File: config.mk
export PLATFORM = ihp-sg13g2
export DESIGN_NAME = eq3_sweep_ctrl
export DESIGN_NICKNAME = d
export VERILOG_FILES = /design/src/rtl/eq3_test_pkg.sv /design/src/rtl/eq3_sweep_ctrl_settle_timer.sv /design/src/rtl/eq3_sweep_ctrl.sv
export SDC_FILE = /design/constraint.sdc
export NUM_CORES = 1
export LEC_CHECK = 0
export BUFFER_PORTS_ARGS = -buffer_cell sg13g2_buf_2
export CORE_MARGIN = 20
export CORE_UTILIZATION = 50
export DETAILED_ROUTE_END_ITERATION = 10
export PLACE_DENSITY = 0.73
export SLEW_MARGIN = 20
export SYNTH_ARGS = -nofsm -noshare
export SYNTH_HDL_FRONTEND = slang
export SYNTH_SLANG_ARGS = --single-unit
File: constraint.sdc
create_clock -name clk -period 2.4 [get_ports clk]
set_input_delay 0 -clock clk [delete_from_list [all_inputs] [get_ports clk]]
set_output_delay 0 -clock clk [all_outputs]
set_load 0.02 [all_outputs]
File: src/rtl/eq3_test_pkg.sv
// Shared types and constants for the 3-input gate self-test sequencer.
package eq3_test_pkg;

    localparam int unsigned NUM_VEC = 8;
    localparam int unsigned VEC_W   = 3;
    localparam int unsigned ERR_W   = 4;
    localparam int unsigned CNT_W   = 8;

    localparam logic [NUM_VEC-1:0] GOLDEN_EQ3 = 8'h81;
    localparam logic [VEC_W-1:0]   LAST_VEC   = 3'd7;

    typedef enum logic [1:0] {
        ST_IDLE,
        ST_SETTLE,
        ST_SAMPLE,
        ST_DONE
    } state_e;

    // 1 when the observed gate output agrees with the golden bit for this vector
    function automatic logic vec_match(input logic [NUM_VEC-1:0] golden,
                                       input logic [VEC_W-1:0]   idx,
                                       input logic               observed);
        return observed == golden[idx];
    endfunction

endpackage

File: src/rtl/eq3_sweep_ctrl_settle_timer.sv
// Per-vector settle counter: counts while enabled, flags the last settle cycle.
module settle_timer
    import eq3_test_pkg::*;
#(
    parameter int unsigned SETTLE = 2
) (
    input  logic clk,
    input  logic rst,
    input  logic clear,
    input  logic enable,
    output logic expired
);

    localparam logic [CNT_W-1:0] LAST = CNT_W'(SETTLE - 1);

    logic [CNT_W-1:0] cnt_q;
    logic [CNT_W-1:0] cnt_d;

    always_comb begin
        cnt_d = cnt_q;
        if (clear) begin
            cnt_d = '0;
        end else if (enable) begin
            cnt_d = cnt_q + CNT_W'(1);
        end
    end

    always_ff @(posedge clk or posedge rst) begin
        if (rst) begin
            cnt_q <= '0;
        end else begin
            cnt_q <= cnt_d;
        end
    end

    assign expired = enable && (cnt_q == LAST);

endmodule

File: src/rtl/eq3_sweep_ctrl.sv
// Self-test sequencer: sweeps all 8 input vectors through a 3-input gate,
// samples its output after a settle time and accumulates pass/fail results.
module eq3_sweep_ctrl
    import eq3_test_pkg::*;
#(
    parameter int unsigned          SETTLE = 2,
    parameter logic [NUM_VEC-1:0]   GOLDEN = GOLDEN_EQ3
) (
    input  logic               clk,
    input  logic               rst,
    input  logic               start,
    input  logic               abort,
    input  logic               dut_out,
    output logic               drv_a,
    output logic               drv_b,
    output logic               drv_c,
    output logic [VEC_W-1:0]   vec_idx,
    output logic               busy,
    output logic               done,
    output logic               pass,
    output logic [ERR_W-1:0]   err_cnt,
    output logic [NUM_VEC-1:0] result_map
);

    state_e               state_q, state_d;
    logic [VEC_W-1:0]     vec_q, vec_d;
    logic                 busy_q, busy_d;
    logic                 done_q, done_d;
    logic                 pass_q, pass_d;
    logic [ERR_W-1:0]     err_q, err_d;
    logic [NUM_VEC-1:0]   map_q, map_d;

    logic                 expired;
    logic                 timer_clear_c;
    logic                 timer_en_c;
    logic                 match_c;

    // Counter only runs in SETTLE; cleared on expiry so each vector starts at 0
    assign timer_en_c    = (state_q == ST_SETTLE);
    assign timer_clear_c = abort || (state_q != ST_SETTLE) || expired;

    settle_timer #(
        .SETTLE (SETTLE)
    ) u_settle_timer (
        .clk     (clk),
        .rst     (rst),
        .clear   (timer_clear_c),
        .enable  (timer_en_c),
        .expired (expired)
    );

    assign match_c = vec_match(GOLDEN, vec_q, dut_out);

    always_comb begin
        state_d = state_q;
        vec_d   = vec_q;
        busy_d  = busy_q;
        done_d  = done_q;
        pass_d  = pass_q;
        err_d   = err_q;
        map_d   = map_q;

        if (abort) begin
            // Partial err_cnt/result_map are kept for debug
            state_d = ST_IDLE;
            vec_d   = '0;
            busy_d  = 1'b0;
            done_d  = 1'b0;
            pass_d  = 1'b0;
        end else begin
            unique case (state_q)
                ST_IDLE, ST_DONE: begin
                    if (start) begin
                        state_d = ST_SETTLE;
                        vec_d   = '0;
                        busy_d  = 1'b1;
                        done_d  = 1'b0;
                        pass_d  = 1'b0;
                        err_d   = '0;
                        map_d   = '0;
                    end
                end
                ST_SETTLE: begin
                    if (expired) begin
                        state_d = ST_SAMPLE;
                    end
                end
                ST_SAMPLE: begin
                    map_d[vec_q] = match_c;
                    err_d        = err_q + ERR_W'(!match_c);
                    if (vec_q == LAST_VEC) begin
                        state_d = ST_DONE;
                        busy_d  = 1'b0;
                        done_d  = 1'b1;
                        pass_d  = (err_d == '0);
                    end else begin
                        state_d = ST_SETTLE;
                        vec_d   = vec_q + VEC_W'(1);
                    end
                end
                default: begin
                    state_d = ST_IDLE;
                end
            endcase
        end
    end

    always_ff @(posedge clk or posedge rst) begin
        if (rst) begin
            state_q <= ST_IDLE;
            vec_q   <= '0;
            busy_q  <= 1'b0;
            done_q  <= 1'b0;
            pass_q  <= 1'b0;
            err_q   <= '0;
            map_q   <= '0;
        end else begin
            state_q <= state_d;
            vec_q   <= vec_d;
            busy_q  <= busy_d;
            done_q  <= done_d;
            pass_q  <= pass_d;
            err_q   <= err_d;
            map_q   <= map_d;
        end
    end

    // The applied vector and its index are the same register
    assign drv_a      = vec_q[2];
    assign drv_b      = vec_q[1];
    assign drv_c      = vec_q[0];
    assign vec_idx    = vec_q;
    assign busy       = busy_q;
    assign done       = done_q;
    assign pass       = pass_q;
    assign err_cnt    = err_q;
    assign result_map = map_q;

endmodule

==> flow_metrics.env <==
export IMPL_boundaryPins=26
export IMPL_portBuffers=25
export IMPL_leakage_nw=138.4
export IMPL_track_usage=0.05340
export IMPL_num_antenna_cells=0
export IMPL_setup_viol=0
export IMPL_cp_max_fo=8
export IMPL_grt_use_metal2=0.1456
export IMPL_h_tree_depth=2
export IMPL_die_area_um2=12820
export IMPL_finalCriticalPeriod_ns=1.160
export IMPL_start_util=0.5398
export IMPL_synth_area_per_cell_um2=15.95
export IMPL_critical_path_cell_chain="dlygate4sd3_1 -> buf_2 -> nor2b_1 -> o21ai_1 -> or2_1 -> buf_1 -> o21ai_1 -> o21ai_1"
export IMPL_crit_type="primary input to flop"
export IMPL_drc=0
export IMPL_num_vias=1230
export IMPL_worst_pin_slew_ns=0.2265
export IMPL_timing_fmax_mhz=862.0
export IMPL_slowest_delay_ns=0.36
export IMPL_synth_top_area_frac=0.5119
export IMPL_power_density_nw_per_um2=339.0
export IMPL_maxCapViolations=0
export IMPL_yosys_most_used_dff="dfrbpq_1"
export IMPL_drive_gt1_frac=0.1658
export IMPL_holdWs_ns=0.02146
export IMPL_crit_path_top_delay_cell="dlygate4sd3_1"
export IMPL_cp_end_kind="flop"
export IMPL_syn_nets=173
export IMPL_hold_viol_final=0
export IMPL_dp_cells=193
export IMPL_clk_pin_slew_worst_paths_ns=0.05
export IMPL_drt_pass1_iterations=6
export IMPL_chipWidth_um=113.2
export IMPL_yosys_area_top_type="dfrbpq_1"
export IMPL_wl_um=4561
export IMPL_grt_pass1_wl_um=7466
export IMPL_timing_slew_headroom=0.9097
export IMPL_drv_fanout=0
export IMPL_grt_pass1_vias=1253
export IMPL_vias_per_cell=6.181
export IMPL_cts_tree="built"
export IMPL_taps=0
export IMPL_ys_types=28
export IMPL_clock_latency_ns=0.20
export IMPL_cpMostUsedCell="o21ai_1"
export IMPL_syn_inst=168
export IMPL_synth_common_cells="dfrbpq_1, o21ai_1, nor2_1, a21oi_1, nand2_1"
export IMPL_finalMaxSlewViolations=0
export IMPL_dp_hpwl_um=3574
export IMPL_stdcell_count=199
export IMPL_outcome="finished clean"
export IMPL_ir_worst_vdd_v=0.003742
export IMPL_cts_max_path_buffers=2
export IMPL_syn_area_um2=2680
export IMPL_tns_ns=0
export IMPL_cts_sinks=28
export IMPL_postRouteAntennaNets=0
export IMPL_fp_coreArea_um2=4964
export IMPL_ys_seq_area_frac=0.5119
export IMPL_required_ns=2.47
export IMPL_ys_seq_elements=28
export IMPL_gp_congestion=0.4714
export IMPL_post_route_period_util=0.4834
export IMPL_top_usage_layer="Metal2"
export IMPL_cp_start_kind="primary input"
export IMPL_synth_most_common_cell="dfrbpq_1"
export IMPL_clockRootBuffer="buf_4"
export IMPL_hp_class="primary input to flop"
export IMPL_ys_warn_count=1
export IMPL_grt_setup_unrepaired="no"
export IMPL_ys_top_cells_by_area="dfrbpq_1, o21ai_1, a21oi_1"
export IMPL_syn_to_final_growth_pct=10.16
export IMPL_wl_per_cell_um=22.92
export IMPL_design_area_um2=2952
export IMPL_skew_ns=0.005128
export IMPL_fp_row_count=18
export IMPL_use_metal4=0
export IMPL_grt_overflow_total=0
export IMPL_critPathArrivalTime_ns=1.23
export IMPL_drt_iter0_drc=55
export IMPL_die_y_um=113.2
export IMPL_numCtsBuffers=5
export IMPL_metal3_usage=0.07699
export IMPL_grt_max_degree=9
export IMPL_placed_area_um2=2863
export IMPL_antenna_found_initial=0
export IMPL_nNetsFinal=206
cell type report:
cell class	count	area, µm²
Multi-Input combinational cell	120	1132
Clock buffer	5	72.58
Sequential cell	28	1372
Timing Repair Buffer	39	337.5
Inverter	7	38.10
Fill cell	273	2012
where the power goes:
part,internal [mW],switching [mW]
sequential,0.670,0.0221
clock,0.0771,0.0956
combinational,0.0500,0.0860
total,0.797,0.204
cell usage in the layout, fill, tap and decap left out:
cell type	n
a21o_1	1
a21oi_1	16
a22oi_1	2
and2_1	1
and3_1	1
buf_1	13
buf_2	25
buf_4	5
dfrbpq_1	28
dlygate4sd3_1	1
inv_1	7
nand2_1	12
nand2_2	1
nand2b_1	8
nand3_1	5
nand4_1	5
nor2_1	17
nor2_2	1
nor2b_1	5
nor3_1	3
nor3_2	1
nor4_1	2
o21ai_1	25
or2_1	2
or3_1	2
or4_1	3
xnor2_1	3
xor2_1	4
cells by family after synthesis:
group	Yosys count	synth area share
simple gates	69	0.2329
compound gates	44	0.1516
flops	28	0.5119
buf+inv	20	0.06568
xor+xnor	7	0.03792
flip-flops by register name, summed over array words and instances (netlist names):
name / count
pass: 1
done: 1
state_q: 2
vec_idx: 3
busy: 1
u_settle_timer.cnt_q: 8
err_cnt: 4
result_map: 8
metal layers:
metal / part of all wire / routed length [µm]
Metal2: 0.55 / 2500
Metal3: 0.42 / 1906
Metal4: 0.034 / 154
Metal5: 0 / 0
path summary, 6_finish.rpt:
path	cells past startpoint	from	slack, ns	end
max in group asynchronous	4	rst	1.87	result_map[4]$_DFFE_PP0P_
worst min register to register	2	result_map[6]$_DFFE_PP0P_	0.30	result_map[6]$_DFFE_PP0P_
min in group asynchronous	2	rst	0.07	u_settle_timer.cnt_q[1]$_DFF_PP0_
worst max register to register	6	state_q[0]$_DFFE_PP0P_	1.26	result_map[1]$_DFFE_PP0P_
worst max-delay path	8	start	1.24	result_map[1]$_DFFE_PP0P_
worst min-delay path	3	dut_out	0.02	result_map[7]$_DFFE_PP0P_
through the flow:
step	setup WS, ns	total power [mW]	utilization
2_1_floorplan	1.273	0.7892	-
3_3_place_gp	1.349	0.8300	0.5768
3_5_place_dp	1.288	0.8358	0.5768
4_1_cts	1.264	1.006	0.5947
5_1_grt	1.118	1.045	0.5947
6_report	1.240	1.001	0.5947
critical path: cells and delay by family:
kind / cells / cell delay [ns]
buffers and inverters: 3 / 0.66
AO/OA/AOI/OAI: 3 / 0.30
AND/OR/NAND/NOR: 2 / 0.26
repair_timing:
item / CTS / global route
setup buffers: 0 / 0
hold endpoints to repair: 1 / 0
resized for setup: 0 / 0
hold buffers: 1 / 0
Power figures use the tool's default switching activity.
